## config.mk

```make
export PLATFORM = asap7
export DESIGN_NAME = router_fsm
export DESIGN_NICKNAME = d
export VERILOG_FILES = /design/src/rtl/router_pkg.sv /design/src/rtl/router_fsm.sv
export SDC_FILE = /design/constraint.sdc
export NUM_CORES = 1
export LEC_CHECK = 0
export BUFFER_PORTS_ARGS = -buffer_cell BUFx2_ASAP7_75t_R
export CAP_MARGIN = 20
export CELL_PAD_IN_SITES_DETAIL_PLACEMENT = 1
export CELL_PAD_IN_SITES_GLOBAL_PLACEMENT = 1
export CORE_MARGIN = 3
export CORE_UTILIZATION = 35
export CORNER = TC
export CTS_BUF_LIST = BUFx16f_ASAP7_75t_R
export DETAILED_ROUTE_END_ITERATION = 6
export GPL_TIMING_DRIVEN = 0
export MAX_ROUTING_LAYER = M5
export PLACE_DENSITY = 0.88
export SETUP_SLACK_MARGIN = 50.0
export SYNTH_ARGS = -nofsm -noshare
export SYNTH_HDL_FRONTEND = slang
export SYNTH_SLANG_ARGS = --single-unit
```

## constraint.sdc

```tcl
# times in ps, capacitances in fF
create_clock -name clk -period 246 [get_ports clk]
set_input_delay 24.6 -clock clk [delete_from_list [all_inputs] [get_ports clk]]
set_output_delay 24.6 -clock clk [all_outputs]
set_load 2 [all_outputs]
```

## src/rtl/router_pkg.sv

```systemverilog
// Shared types and constants for the 1x3 router input-side control.
package router_pkg;

    typedef enum logic [3:0] {
        DECODE_ADDRESS     = 4'd0,
        LOAD_FIRST_DATA    = 4'd1,
        LOAD_DATA          = 4'd2,
        FIFO_FULL_STATE    = 4'd3,
        LOAD_AFTER_FULL    = 4'd4,
        LOAD_PARITY        = 4'd5,
        CHECK_PARITY_ERROR = 4'd6,
        WAIT_TILL_EMPTY    = 4'd7,
        DROP_PACKET        = 4'd8
    } state_e;

    localparam logic [1:0] ADDR_INVALID = 2'd3;
    localparam int         NUM_PORTS    = 3;

endpackage

```

## src/rtl/router_fsm.sv

```systemverilog
// Router input-side sequencer: header decode, load/stall/parity phases and
// FIFO write enable, all as registered Moore outputs.
module router_fsm
    import router_pkg::*;
(
    input  logic       clk,
    input  logic       rstn,
    input  logic       pkt_valid,
    input  logic [1:0] data_in,
    input  logic       fifo_full,
    input  logic       fifo_empty_0,
    input  logic       fifo_empty_1,
    input  logic       fifo_empty_2,
    input  logic       soft_reset_0,
    input  logic       soft_reset_1,
    input  logic       soft_reset_2,
    input  logic       parity_done,
    input  logic       low_pkt_valid,
    output logic       detect_add,
    output logic       lfd_state,
    output logic       ld_state,
    output logic       full_state,
    output logic       laf_state,
    output logic       rst_int_reg,
    output logic       write_enb_reg,
    output logic       busy,
    output logic [1:0] addr_q
);

    state_e state, state_nxt;
    logic   empty_sel, soft_sel, empty_hdr, hdr_ok;

    // Address 3 is never a real port, so it selects nothing.
    function automatic logic pick_port(input logic [NUM_PORTS-1:0] v, input logic [1:0] idx);
        case (idx)
            2'd0:    pick_port = v[0];
            2'd1:    pick_port = v[1];
            2'd2:    pick_port = v[2];
            default: pick_port = 1'b0;
        endcase
    endfunction

    assign empty_sel = pick_port({fifo_empty_2, fifo_empty_1, fifo_empty_0}, addr_q);
    assign soft_sel  = pick_port({soft_reset_2, soft_reset_1, soft_reset_0}, addr_q);
    assign empty_hdr = pick_port({fifo_empty_2, fifo_empty_1, fifo_empty_0}, data_in);
    assign hdr_ok    = (state == DECODE_ADDRESS) && pkt_valid && (data_in != ADDR_INVALID);

    always_ff @(posedge clk) begin
        if (!rstn) begin
            state  <= DECODE_ADDRESS;
            addr_q <= 2'd0;
        end else begin
            state <= state_nxt;
            if (hdr_ok)
                addr_q <= data_in;
        end
    end

    always_comb begin
        state_nxt = DECODE_ADDRESS;
        case (state)
            DECODE_ADDRESS: begin
                state_nxt = DECODE_ADDRESS;
                if (pkt_valid) begin
                    if (data_in == ADDR_INVALID)
                        state_nxt = DROP_PACKET;
                    else if (empty_hdr)
                        state_nxt = LOAD_FIRST_DATA;
                    else
                        state_nxt = WAIT_TILL_EMPTY;
                end
            end
            WAIT_TILL_EMPTY:    state_nxt = empty_sel ? LOAD_FIRST_DATA : WAIT_TILL_EMPTY;
            LOAD_FIRST_DATA:    state_nxt = LOAD_DATA;
            LOAD_DATA: begin
                if (fifo_full)
                    state_nxt = FIFO_FULL_STATE;
                else if (!pkt_valid)
                    state_nxt = LOAD_PARITY;
                else
                    state_nxt = LOAD_DATA;
            end
            FIFO_FULL_STATE:    state_nxt = fifo_full ? FIFO_FULL_STATE : LOAD_AFTER_FULL;
            LOAD_AFTER_FULL: begin
                if (parity_done)
                    state_nxt = DECODE_ADDRESS;
                else if (low_pkt_valid)
                    state_nxt = LOAD_PARITY;
                else
                    state_nxt = LOAD_DATA;
            end
            LOAD_PARITY:        state_nxt = CHECK_PARITY_ERROR;
            CHECK_PARITY_ERROR: state_nxt = fifo_full ? FIFO_FULL_STATE : DECODE_ADDRESS;
            DROP_PACKET:        state_nxt = pkt_valid ? DROP_PACKET : DECODE_ADDRESS;
            default:            state_nxt = DECODE_ADDRESS;
        endcase
        // A timeout on the selected FIFO abandons the packet mid-flight.
        if (soft_sel && state != DECODE_ADDRESS && state != DROP_PACKET)
            state_nxt = DECODE_ADDRESS;
    end

    always_comb begin
        detect_add    = (state == DECODE_ADDRESS);
        lfd_state     = (state == LOAD_FIRST_DATA);
        ld_state      = (state == LOAD_DATA);
        full_state    = (state == FIFO_FULL_STATE);
        laf_state     = (state == LOAD_AFTER_FULL);
        rst_int_reg   = (state == CHECK_PARITY_ERROR);
        write_enb_reg = (state == LOAD_DATA) || (state == LOAD_PARITY) || (state == LOAD_AFTER_FULL);
        busy          = !((state == DECODE_ADDRESS) || (state == LOAD_DATA) || (state == DROP_PACKET));
    end

endmodule

```

# Word-level counts from Yosys, hierarchy flattened
# Index checks and enable logic that the tools add are counted.
# W data, S select, Z words.
# word_totals
ff_bits,6
in_bits,14
out_inout_bits,10
word_cells,47
# classes
eq_ne,15
muxes,15
bitwise,1
n_reduce_logical,14
# op_table
operator,count
$pmux W4 S9,1
$mux W3,7
$eq A4 B3 Y1 const B,4
$mux W4,3
$pmux W1 S3,3
$eq A4 B2 Y1 const B,2
$eq A2 B2 Y1 const B,3
$eq A2 B1 Y1 const B,2
$eq A4 B1 Y1 const B,1
$eq A4 B4 Y1 const B,1
$logic_and A1 B1 Y1,4
$logic_not A2 Y1,2
$logic_not A4 Y1,1
$logic_or A1 B1 Y1,4
$ne A4 B4 Y1 const B,1
$reduce_bool A4 Y1,1
$mux W2,1
$ne A2 B2 Y1 const B,1
$reduce_or A2 Y1,1
$logic_not A1 Y1,1
$not A1 Y1,1

# Longest topological paths before layout
# Gate-level depths: netlist of run 1.
# logic_depth
ltp_word,6
depth_mapped,6
depth_no_buf,5

# Worst setup path before layout of run 1
# OpenSTA, ideal clock, no wires.
# synth_timing
path_kind,register -> register
from,reg state[3]
to,reg state[2]
setup_ps,21.2
t_arrival_ps,207.5
required_ps,224.8
slack_ps,17.3
stages_incl_launch_ff,7
path_buffers,1
synth_period_minus_slack_ps,228.7
path_cell_list,DFFHQNx1 -> BUFx6f -> INVx5 -> AO21x1 -> OR4x2 -> OA22x2 -> AOI21x1
# synth_via
elab_chain_cells,4
elab_cells_between_ends,15
classes_between,eq/ne: 9; mux: 1; reduce/logical: 5
# synth_rtl
element,line,text
"start, declared",router_fsm.sv:30,"state_e state, state_nxt;"
"start signal, assigned",router_fsm.sv:53,state <= state_nxt;
"parallel branches: the longest is 4 deep, another holds $pmux W4 S9",--,
# Parallel ways; which one is timed is not known.
# A chain may end at the register's enable or synchronous reset.

# Final worst setup path of run 1
# Same ends and word-level chain as after synthesis.

==> metrics.txt, run 1 <==
# IOs=24; post-layout minimum cycle time=224 ps; P&R area growth vs syn=70.7%; Final Cycle Share=91.0%; clock group share of total power=34.0%; Reg power frac=16.2%; area leader, netlist=DFFHQNx1; fill count=173; Die Height=10.6 µm; Total Wirelength=266 µm; CTS buffer count=3; post-DR vias/cell=5.41; FF+latch count, synth=6; Worst VDD drop=8190 µV; initial DRC count=1; most frequent cells in the layout=17 x BUFx2, 11 x INVx1, 10 x BUFx6f, 10 x BUFx3, 7 x AO21x1; CP Launch Type=flip-flop; crit path kind=flip-flop to flip-flop; first-pass GRT wire length=411 µm; Die Span X=10.6 µm; Synth cell types=22; Pint=0.207 mW; root buf cell=BUFx16f; M2 WL=96 µm; Initial Util=38.2%; Final Hold Fails=0; Inserted Diodes=0; Nets=122; GP Congestion=0.504; top sig layer=M5; switching power share of the total=30.2%; Tightest Hold Check Type=input port to flip-flop; largest net degree at the start of global routing=11; achievable frequency=4470 MHz; Core Area=19.8 µm²; Data arrival, critical path=242 ps; vias in the first global route=801; Pre-antenna DRT Iters=2; Setup crit end kind=flip-flop; drt drc=0; synthesized area=7.57 µm²; Reg clk slew, reported paths=7 ps; P_leak=14.5 nW; antenna viol nets, final=0; skew final=0.845 ps; total die area=113 µm²; Syn Nets=83; slew of the pin with the lowest slew margin=51.2 ps; Max-slew headroom=84.0%; share of cells above drive strength 1=62.3%; Syn Area/Cell=0.110 µm²; RSZ-0062 raised after global routing=true; Setup Total Neg Slack=0 ps; Synth Instances=69; CTS tree=built; commonest non-fill, non-tap cell in the layout=BUFx2; yosys warns=1; gr usage total=3.77%; Synth top area share=23.1%; Power per Cell Area=23000 nW/µm²; routed vias=746; clock latency on the worst-skew pair=34 ps; Port Buf Inserts=23; CTS sink cnt=6; H-tree level count=1; WL/cell=1.93 µm; worst hold slack=17.5 ps; Pins Over Slew Limit=0; Max Cap Viol=0; HPWL after detailed placement=200 µm; Area contributors post-synth=DFFHQNx1 23%, AND4x2 9.2%, AO21x1 8.1%; register area share after synthesis=23.1%; Critical Path Fanout Max=6; clk buf depth=2; CP required=264 ps; Remaining Overflow, GRT=0; setup violators final=0; FP Rows=16; Logic pwr share=49.7%; DR WL M4=34 µm; M3 wire len=123 µm; status=complete, no violations; P_sw=0.0896 mW
cells by family (layout without fill, tap and decap cells):
logic type	Yosys count	in the layout	share of synthesized area, %
AOI/OAI and AO/OA	25	25	37.2
buffers and inverters	18	55	13.5
DFF	6	6	23.1
and+or+nand+nor	20	20	26.2
registers in the layout, indices dropped and copies added, names as in the netlist:
register	count
state	4
addr_q	2
routing by layer:
layer  vias up  track usage (%)
M2         387             5.09
M4           9             2.42
M6           0                -
M5           0             1.01
M1         322                -
M3          28             5.69
M7           -                -
layout make-up:
class,instances,area [µm²],area share (%)
inverters,15,0.773,5.98
well taps,32,0.933,7.22
plain buffers,3,0.379,2.93
multi-input cells,45,4.91,38.0
repair buffers,34,3.19,24.7
clock buffers,3,0.962,7.45
flip-flops and latches,6,1.76,13.7
worst max-delay path: stages (launching register included):
cell and delay [ps]:
DFFHQNx1 51, BUFx6f 23, INVx5 7, AO21x1 24, OR4x2 55, OA22x2 35
AOI21x1 12
through the flow:
step,cells,power [mW],cell area [µm²],util (%),setup WS (ps)
after floorplan,69,0.130,7.58,-,21.7
after global placement,124,0.159,10.2,51.4,11.7
after detailed placement,124,0.161,10.2,51.4,9.26
after CTS,136,0.295,12.7,63.9,16.1
after global routing,138,0.307,12.9,65.1,17.1
final,138,0.297,12.9,65.1,22.2
power by group through the flow:
stage / combinational [mW] / sequential, mW / clock [mW]
after floorplan: 0.0821 / 0.0482 / 0
after global placement: 0.109 / 0.0493 / 0
after detailed placement: 0.111 / 0.0495 / 0
after CTS: 0.145 / 0.0483 / 0.101
after global routing: 0.155 / 0.0485 / 0.104
final: 0.148 / 0.0482 / 0.101
worst paths after layout:
check	start	end	slack [ps]	depth (start not counted)
worst max-delay path	state[3]$_SDFF_PP0_	state[2]$_SDFF_PP0_	22	6
worst min-delay path	pkt_valid	state[3]$_SDFF_PP0_	17	2
worst max register to register	state[3]$_SDFF_PP0_	state[2]$_SDFF_PP0_	22	6
worst min register to register	addr_q[1]$_SDFFE_PN0P_	addr_q[1]$_SDFFE_PN0P_	93	2
repair_timing:
| item | in CTS | in global routing |
|---|---|---|
| resized for setup | 20 | 2 |
| pin swaps | 5 | 3 |
| cloned | 0 | 0 |
| setup buffers | 9 | 2 |
| hold endpoints to repair | 0 | 0 |
| hold buffers | 0 | 0 |
| setup endpoints to repair | 13 | 13 |
synth_stat cells:
library cell	instances
AND2x2	3
AND3x1	4
AND4x2	6
AO21x1	7
AO221x1	1
AO32x1	2
AOI211x1	1
AOI21x1	5
BUFx2	1
BUFx3	1
BUFx6f	1
DFFHQNx1	6
INVx1	14
INVx5	1
NAND2x1	4
OA211x2	3
OA21x2	3
OA22x2	1
OA33x2	1
OAI21x1	1
OR2x2	1
OR4x2	2
(Power assumes the default switching activity.)
==> run 2, diff against run 1 <==
Settings changed: CORE_ASPECT_RATIO from default to 0.75.
==> run 2 against run 1 <==
First-iteration DRC count rose to 4.0 times the previous value; largest cell class unchanged; non-clock buffer count down 3; critical path type unchanged; core utilization down 2.2 points.
==> metrics.txt, run 2 (synthesis results as in run 1) <==
post-layout minimum cycle time=223 ps (was 224 ps); Worst VDD drop=8450 µV (was 8190 µV); antenna viol nets, final=0 (unchanged); gr usage total=3.74% (was 3.77%); Port Buf Inserts=23 (unchanged); Final Hold Fails=0 (unchanged); DR WL M4=20 µm (was 34 µm); Tightest Hold Check Type=input port to flip-flop (unchanged); hold wc startpoint=rstn (was pkt_valid); CP Launch Type=flip-flop (unchanged); final cell count without fillers=131 (was 138); CTS tree=built (unchanged); Critical Path Fanout Max=5 (was 6); # IOs=24 (unchanged); skew final=0.934 ps (was 0.845 ps); Final Cycle Share=90.6% (was 91.0%); total die area=114 µm² (was 113 µm²); Total Wirelength=263 µm (was 266 µm); FP Rows=14 (was 16); crit path kind=flip-flop to flip-flop (unchanged); fill count=165 (was 173); Worst Setup SP=state[3]$_SDFF_PP0_ (unchanged); CTS buffer count=3 (unchanged); Data arrival, critical path=241 ps (was 242 ps); final worst slack=23.2 ps (was 22.2 ps); status=complete, no violations (unchanged); M3 wire len=127 µm (was 123 µm); critical path cell sequence=BUFx6f, INVx5, AO21x1, OR4x2, OA22x2, AOI21x1 (unchanged); WHS Path Cells=2 (unchanged); hold_buf cts=0 (unchanged); Core Area=20.0 µm² (was 19.8 µm²); routed vias=799 (was 746); Remaining Overflow, GRT=0 (unchanged); root buf cell=BUFx16f (unchanged); top flop regs=state: 4 flops, addr_q: 2 flops (unchanged); GP Congestion=0.475 (was 0.504); Die Height=10.0 µm (was 10.6 µm); most frequent cells in the layout=17 x BUFx2, 11 x INVx1, 10 x BUFx6f, 7 x BUFx3, 7 x AO21x1 (was 17 x BUFx2, 11 x INVx1, 10 x BUFx6f, 10 x BUFx3, 7 x AO21x1); Max-slew headroom=83.6% (was 84.0%); drt drc=0 (unchanged); achievable frequency=4490 MHz (was 4470 MHz); WHS Endpoint=state[3]$_SDFF_PP0_ (unchanged); H-tree level count=1 (unchanged); Post-Place Setup Slack=8.58 ps (was 9.26 ps); Inserted Diodes=0 (unchanged); largest net degree at the start of global routing=11 (unchanged); Nets=119 (was 122); max reg flops=4 (unchanged); WL/cell=2.01 µm (was 1.93 µm); placed insts=120 (was 124); clock latency on the worst-skew pair=34 ps (about the same); Setup Total Neg Slack=0 ps (unchanged); Final Total Pwr=0.303 mW (was 0.297 mW); CTS sink cnt=6 (unchanged); P&R area growth vs syn=66.5% (was 70.7%); setup violators final=0 (unchanged); Power per Cell Area=24000 nW/µm² (was 23000 nW/µm²); Worst R2R End=state[2]$_SDFF_PP0_ (unchanged); Setup crit end kind=flip-flop (unchanged); first-pass GRT wire length=402 µm (was 411 µm); Die Span X=11.4 µm (was 10.6 µm); share of cells above drive strength 1=61.2% (was 62.3%); HPWL after detailed placement=208 µm (was 200 µm); RSZ-0062 raised after global routing=true (unchanged); FF-to-FF path depth=6 (unchanged); CP max stage delay=54 ps (was 55 ps); Max Cap Viol=0 (unchanged); vias in the first global route=771 (was 801); M2 WL=97 µm (was 96 µm); initial DRC count=4 (was 1); Slowest-stage cell, CP=OR4x2 (unchanged); commonest non-fill, non-tap cell in the layout=BUFx2 (unchanged); CP required=264 ps (about the same); Reg clk slew, reported paths=7 ps (about the same); clk buf depth=2 (unchanged); Top reg by flops=state (unchanged); Pins Over Slew Limit=0 (unchanged); P_leak=13.9 nW (was 14.5 nW); slew of the pin with the lowest slew margin=52.4 ps (was 51.2 ps); FF-to-FF setup slack=23 ps (was 22 ps); post-DR vias/cell=6.10 (was 5.41); Pre-antenna DRT Iters=2 (unchanged); worst hold slack=15.8 ps (was 17.5 ps); r2r startpoint=state[3]$_SDFF_PP0_ (unchanged); Initial Util=37.8% (was 38.2%)
[run 2: final cells by class]
class,count,area [µm²],share of cell area [%]
inverters,15,0.773,6.13
repair buffers,31,2.99,23.7
clock buffers,3,0.962,7.64
flip-flops and latches,6,1.76,14.0
well taps,28,0.816,6.48
multi-input cells,45,4.97,39.5
plain buffers,3,0.321,2.55
[run 2: through the flow]
| step | utilization [%] | area [µm²] |
|---|---|---|
| 4_1_cts | 58.5 | 11.7 |
| 3_5_place_dp | 50.4 | 10.1 |
| 3_3_place_gp | 50.4 | 10.1 |
| 2_1_floorplan | - | 7.58 |
| 6_report | 63.0 | 12.6 |
| 5_1_grt | 63.0 | 12.6 |
[run 2: critical path, delay by kind of cell, from the launching register on]
family | cells | cell delay (ps)
buffers and inverters | 2 | 29
AO/OA/AOI/OAI | 3 | 71
AND/OR/NAND/NOR | 1 | 54
flip-flops | 1 | 52
[run 2: where the power goes]
| part | internal (mW) | switching [mW] | leakage (nW) | total (mW) |
|---|---|---|---|---|
| clock network | 0.0839 | 0.0177 | 1.53 | 0.102 |
| registers | 0.0418 | 0.00656 | 1.40 | 0.0483 |
| logic | 0.0861 | 0.0666 | 11.0 | 0.153 |
[run 2: how the worst max path moves through the flow]
stage	end	slack (ps)	cells past startpoint
floorplan	state[1]$_SDFF_PP0_	22	6
global placement	state[2]$_SDFF_PP0_	11	4
detailed placement	state[2]$_SDFF_PP0_	9	4
CTS	state[2]$_SDFF_PP0_	22	6
global route	state[2]$_SDFF_PP0_	18	6
finish	state[2]$_SDFF_PP0_	23	6
[run 2: per-layer routing]
metal  track usage [%]  up-vias  share of wire, %
M5                1.07        0               6.8
M2                5.64      423                37
M7                   -        -                 0
M4                1.93       19               7.6
M1                   -      316                 -
M3                5.44       41                48
M6                   -        0                 0
[run 2: repair_timing]
action / CTS / global route
endpoints found under the setup margin: 13 / 13
pin swaps: 6 / 5
setup buffers: 5 / 3
gates resized for setup: 9 / 13
==> run 3, diff against run 2 <==
Settings changed: ABC_AREA from default to 1, CORE_UTILIZATION 35 to 39, PLACE_DENSITY 0.88 to 0.89.
Clock period 246 ps to 220 ps, I/O delays scaled along.
==> run 3 against run 2 <==
The flow now finishes with violations (negative setup slack); clock power rose by 11%; clock skew fell by 0.32 ps; area after synthesis rose by 42%; final cell count rose by 26%; final area rose by 30%; synthesized cell count rose by 39%; sequential share of layout area fell by 3.2 points; sequential power rose by 39%; die area rose by 11%; non-clock buffer count rose by 5; core utilization rose by 4.7 points; critical path type unchanged; critical endpoint is now state[1]$_SDFF_PP0_; highest routed layer unchanged.
==> metrics.txt, run 3 <==
Reg clk slew, reported paths=7 ps (about the same); Total Wirelength=379 µm (was 263 µm); critical path cell sequence=BUFx3, NOR2x2, INVx3, NOR2x1, NAND2x1, NOR2x1, NOR2x1, AOI21x1 (was BUFx6f, INVx5, AO21x1, OR4x2, OA22x2, AOI21x1); gr usage total=4.75% (was 3.74%); register area share after synthesis=16.3% (was 23.1%); max reg flops=4 (unchanged); Multi-input gate area=7.83 µm² (was 4.97 µm²); H-tree level count=1 (unchanged); Tightest Hold Check Type=input port to flip-flop (unchanged); Final Cycle Share=101% (was 90.6%); first-pass GRT wire length=571 µm (was 402 µm); skew final=0.610 ps (was 0.934 ps); total die area=127 µm² (was 114 µm²); synthesized area=10.7 µm² (was 7.57 µm²); Critical Path Fanout Max=5 (unchanged); crit path buf inv count=2 (unchanged); Synth Instances=96 (was 69); P_leak=17.8 nW (was 13.9 nW); Setup crit end kind=flip-flop (unchanged); yosys warns=1 (unchanged); HPWL after detailed placement=249 µm (was 208 µm); most used cell along the critical path=NOR2x1; area leader, netlist=DFFHQNx1 (unchanged); DR WL M4=23 µm (was 20 µm); slew of the pin with the lowest slew margin=44.3 ps (was 52.4 ps); # IOs=24 (unchanged); most frequent cells in the layout=15 x NAND2x1, 13 x BUFx6f, 13 x BUFx2, 13 x BUFx3 (was 17 x BUFx2, 11 x INVx1, 10 x BUFx6f, 7 x BUFx3, 7 x AO21x1); initial DRC count=7 (was 4); drt drc=0 (unchanged); Remaining Overflow, GRT=0 (unchanged); Post-Place Setup Slack=6.59 ps (was 8.58 ps); Top reg by flops=state (unchanged); clk buf depth=2 (unchanged); Nets=151 (was 119); root buf cell=BUFx16f (unchanged); share of cells above drive strength 1=51.9% (was 61.2%); CTS tree=built (unchanged); CTS buffer count=3 (unchanged); CP required=240 ps (was 264 ps); CP Launch Type=flip-flop (unchanged); Slowest-stage cell, CP=DFFHQNx2 (was OR4x2); placed insts=149 (was 120); Max Cap Viol=0 (unchanged); Initial Util=44.1% (was 37.8%); Final Hold Fails=0 (unchanged); Synth top area share=16.3% (was 23.1%); hold_buf cts=0 (unchanged); Pins Over Slew Limit=0 (unchanged); routed vias=955 (was 799); clock latency on the worst-skew pair=34 ps (about the same); Die Height=10.5 µm (was 10.0 µm); setup violators final=4 (was 0); status=finished with violations (was complete, no violations); M2 WL=124 µm (was 97 µm); CP max stage delay=73 ps (was 54 ps); count leader, synth=NAND2x1 (was INVx1); Worst VDD drop=6220 µV (was 8450 µV); post-layout minimum cycle time=222 ps (was 223 ps); Worst path top cell family by delay=simple AND/OR/NAND/NOR gates (was compound AO/OA/AOI/OAI gates); Synth top cells by count=15 x NAND2x1, 12 x INVx1, 11 x NOR2x1 (was 14 x INVx1, 7 x AO21x1, 6 x AND4x2, 6 x DFFHQNx1, 5 x AOI21x1); final cell count without fillers=165 (was 131); WL/cell=2.30 µm (was 2.01 µm); Inserted Diodes=0 (unchanged); ys async rst share=0% (unchanged); Core Area=24.3 µm² (was 20.0 µm²); post-DR vias/cell=5.79 (was 6.10); commonest non-fill, non-tap cell in the layout=NAND2x1 (was BUFx2); crit path kind=flip-flop to flip-flop (unchanged); CTS sink cnt=6 (unchanged); Die Span X=12.1 µm (was 11.4 µm); Port Buf Inserts=23 (unchanged); Syn Nets=110 (was 83); Setup Total Neg Slack=-5.49 ps (was 0 ps); Seq. cell area=1.78 µm² (was 1.76 µm²); GP Congestion=0.469 (was 0.475); P&R area growth vs syn=53.2% (was 66.5%); worst hold slack=24.3 ps (was 15.8 ps); fill count=201 (was 165); Synth cell types=19 (was 22); Max-slew headroom=86.1% (was 83.6%); failing checks=negative setup slack; Power per Cell Area=33200 nW/µm² (was 24000 nW/µm²); Syn Area/Cell=0.112 µm² (was 0.110 µm²); achievable frequency=4500 MHz (was 4490 MHz); FP Rows=15 (was 14); FF+latch count, synth=6 (unchanged); Data arrival, critical path=242 ps (was 241 ps); Area contributors post-synth=DFFHQNx1 16%, NAND2x1 12%, NOR2x2 11% (was DFFHQNx1 23%, AND4x2 9.2%, AO21x1 8.1%); Pre-antenna DRT Iters=2 (unchanged); vias in the first global route=981 (was 771); Post-synth top flop=DFFHQNx1 (unchanged); largest net degree at the start of global routing=6 (was 11); final worst slack=-2.35 ps (was 23.2 ps); top flop regs=state: 4 flops, addr_q: 2 flops (unchanged); M3 wire len=209 µm (was 127 µm); top sig layer=M5 (unchanged); RSZ-0062 raised after global routing=true (unchanged); antenna viol nets, final=0 (unchanged)
-- run 3: power by group --
group / total (mW) / internal, mW / switching [mW]
Clock: 0.113 / 0.0938 / 0.0191
Sequential: 0.0673 / 0.0542 / 0.0131
Combinational: 0.365 / 0.175 / 0.190
-- run 3: cell families (layout without fill, tap and decap cells) --
| group | after synthesis | count (layout) | share of synthesized area [%] |
|---|---|---|---|
| buffers and inverters | 21 | 60 | 11.8 |
| AND/OR/NAND/NOR | 50 | 50 | 51.8 |
| flip-flops | 6 | 6 | 16.3 |
| AO/OA/AOI/OAI | 19 | 19 | 20.0 |
-- run 3: path summary, 6_finish.rpt --
kind	endpoint	startpoint	slack (ps)	depth (start not counted)
worst max-delay path	state[1]$_SDFF_PP0_	state[1]$_SDFF_PP0_	-2	8
worst min-delay path	addr_q[1]$_SDFFE_PN0P_	data_in[1]	24	2
worst max register to register	state[1]$_SDFF_PP0_	state[1]$_SDFF_PP0_	-2	8
worst min register to register	addr_q[0]$_SDFFE_PN0P_	addr_q[0]$_SDFFE_PN0P_	103	4
-- run 3: routing by layer --
layer,up-vias,track usage (%)
M7,-,-
M6,0,-
M5,0,1.86
M4,22,0.891
M3,42,8.48
M2,519,6.31
M1,372,-
-- run 3: timing repair --
action                                  4_1_cts  5_1_grt
endpoints found under the setup margin       16       16
pin swaps                                     8        4
setup buffers                                11        2
cloned                                        0        0
gates resized for setup                      17       10
-- run 3: cell type report --
class	count	area share, %
multi-input cells	69	47.7
repair buffers	36	21.6
clock buffers	3	5.86
well taps	30	5.33
flip-flops and latches	6	10.8
plain buffers	3	2.66
inverters	18	6.04
-- run 3: stage by stage --
| step | cell area [µm²] | util (%) | power, mW |
|---|---|---|---|
| 5_1_grt | 16.4 | 67.6 | 0.561 |
| 6_report | 16.4 | 67.6 | 0.545 |
| 2_1_floorplan | 10.9 | - | 0.274 |
| 3_5_place_dp | 13.4 | 55.3 | 0.328 |
| 3_3_place_gp | 13.4 | 55.3 | 0.324 |
| 4_1_cts | 16.0 | 66.1 | 0.528 |
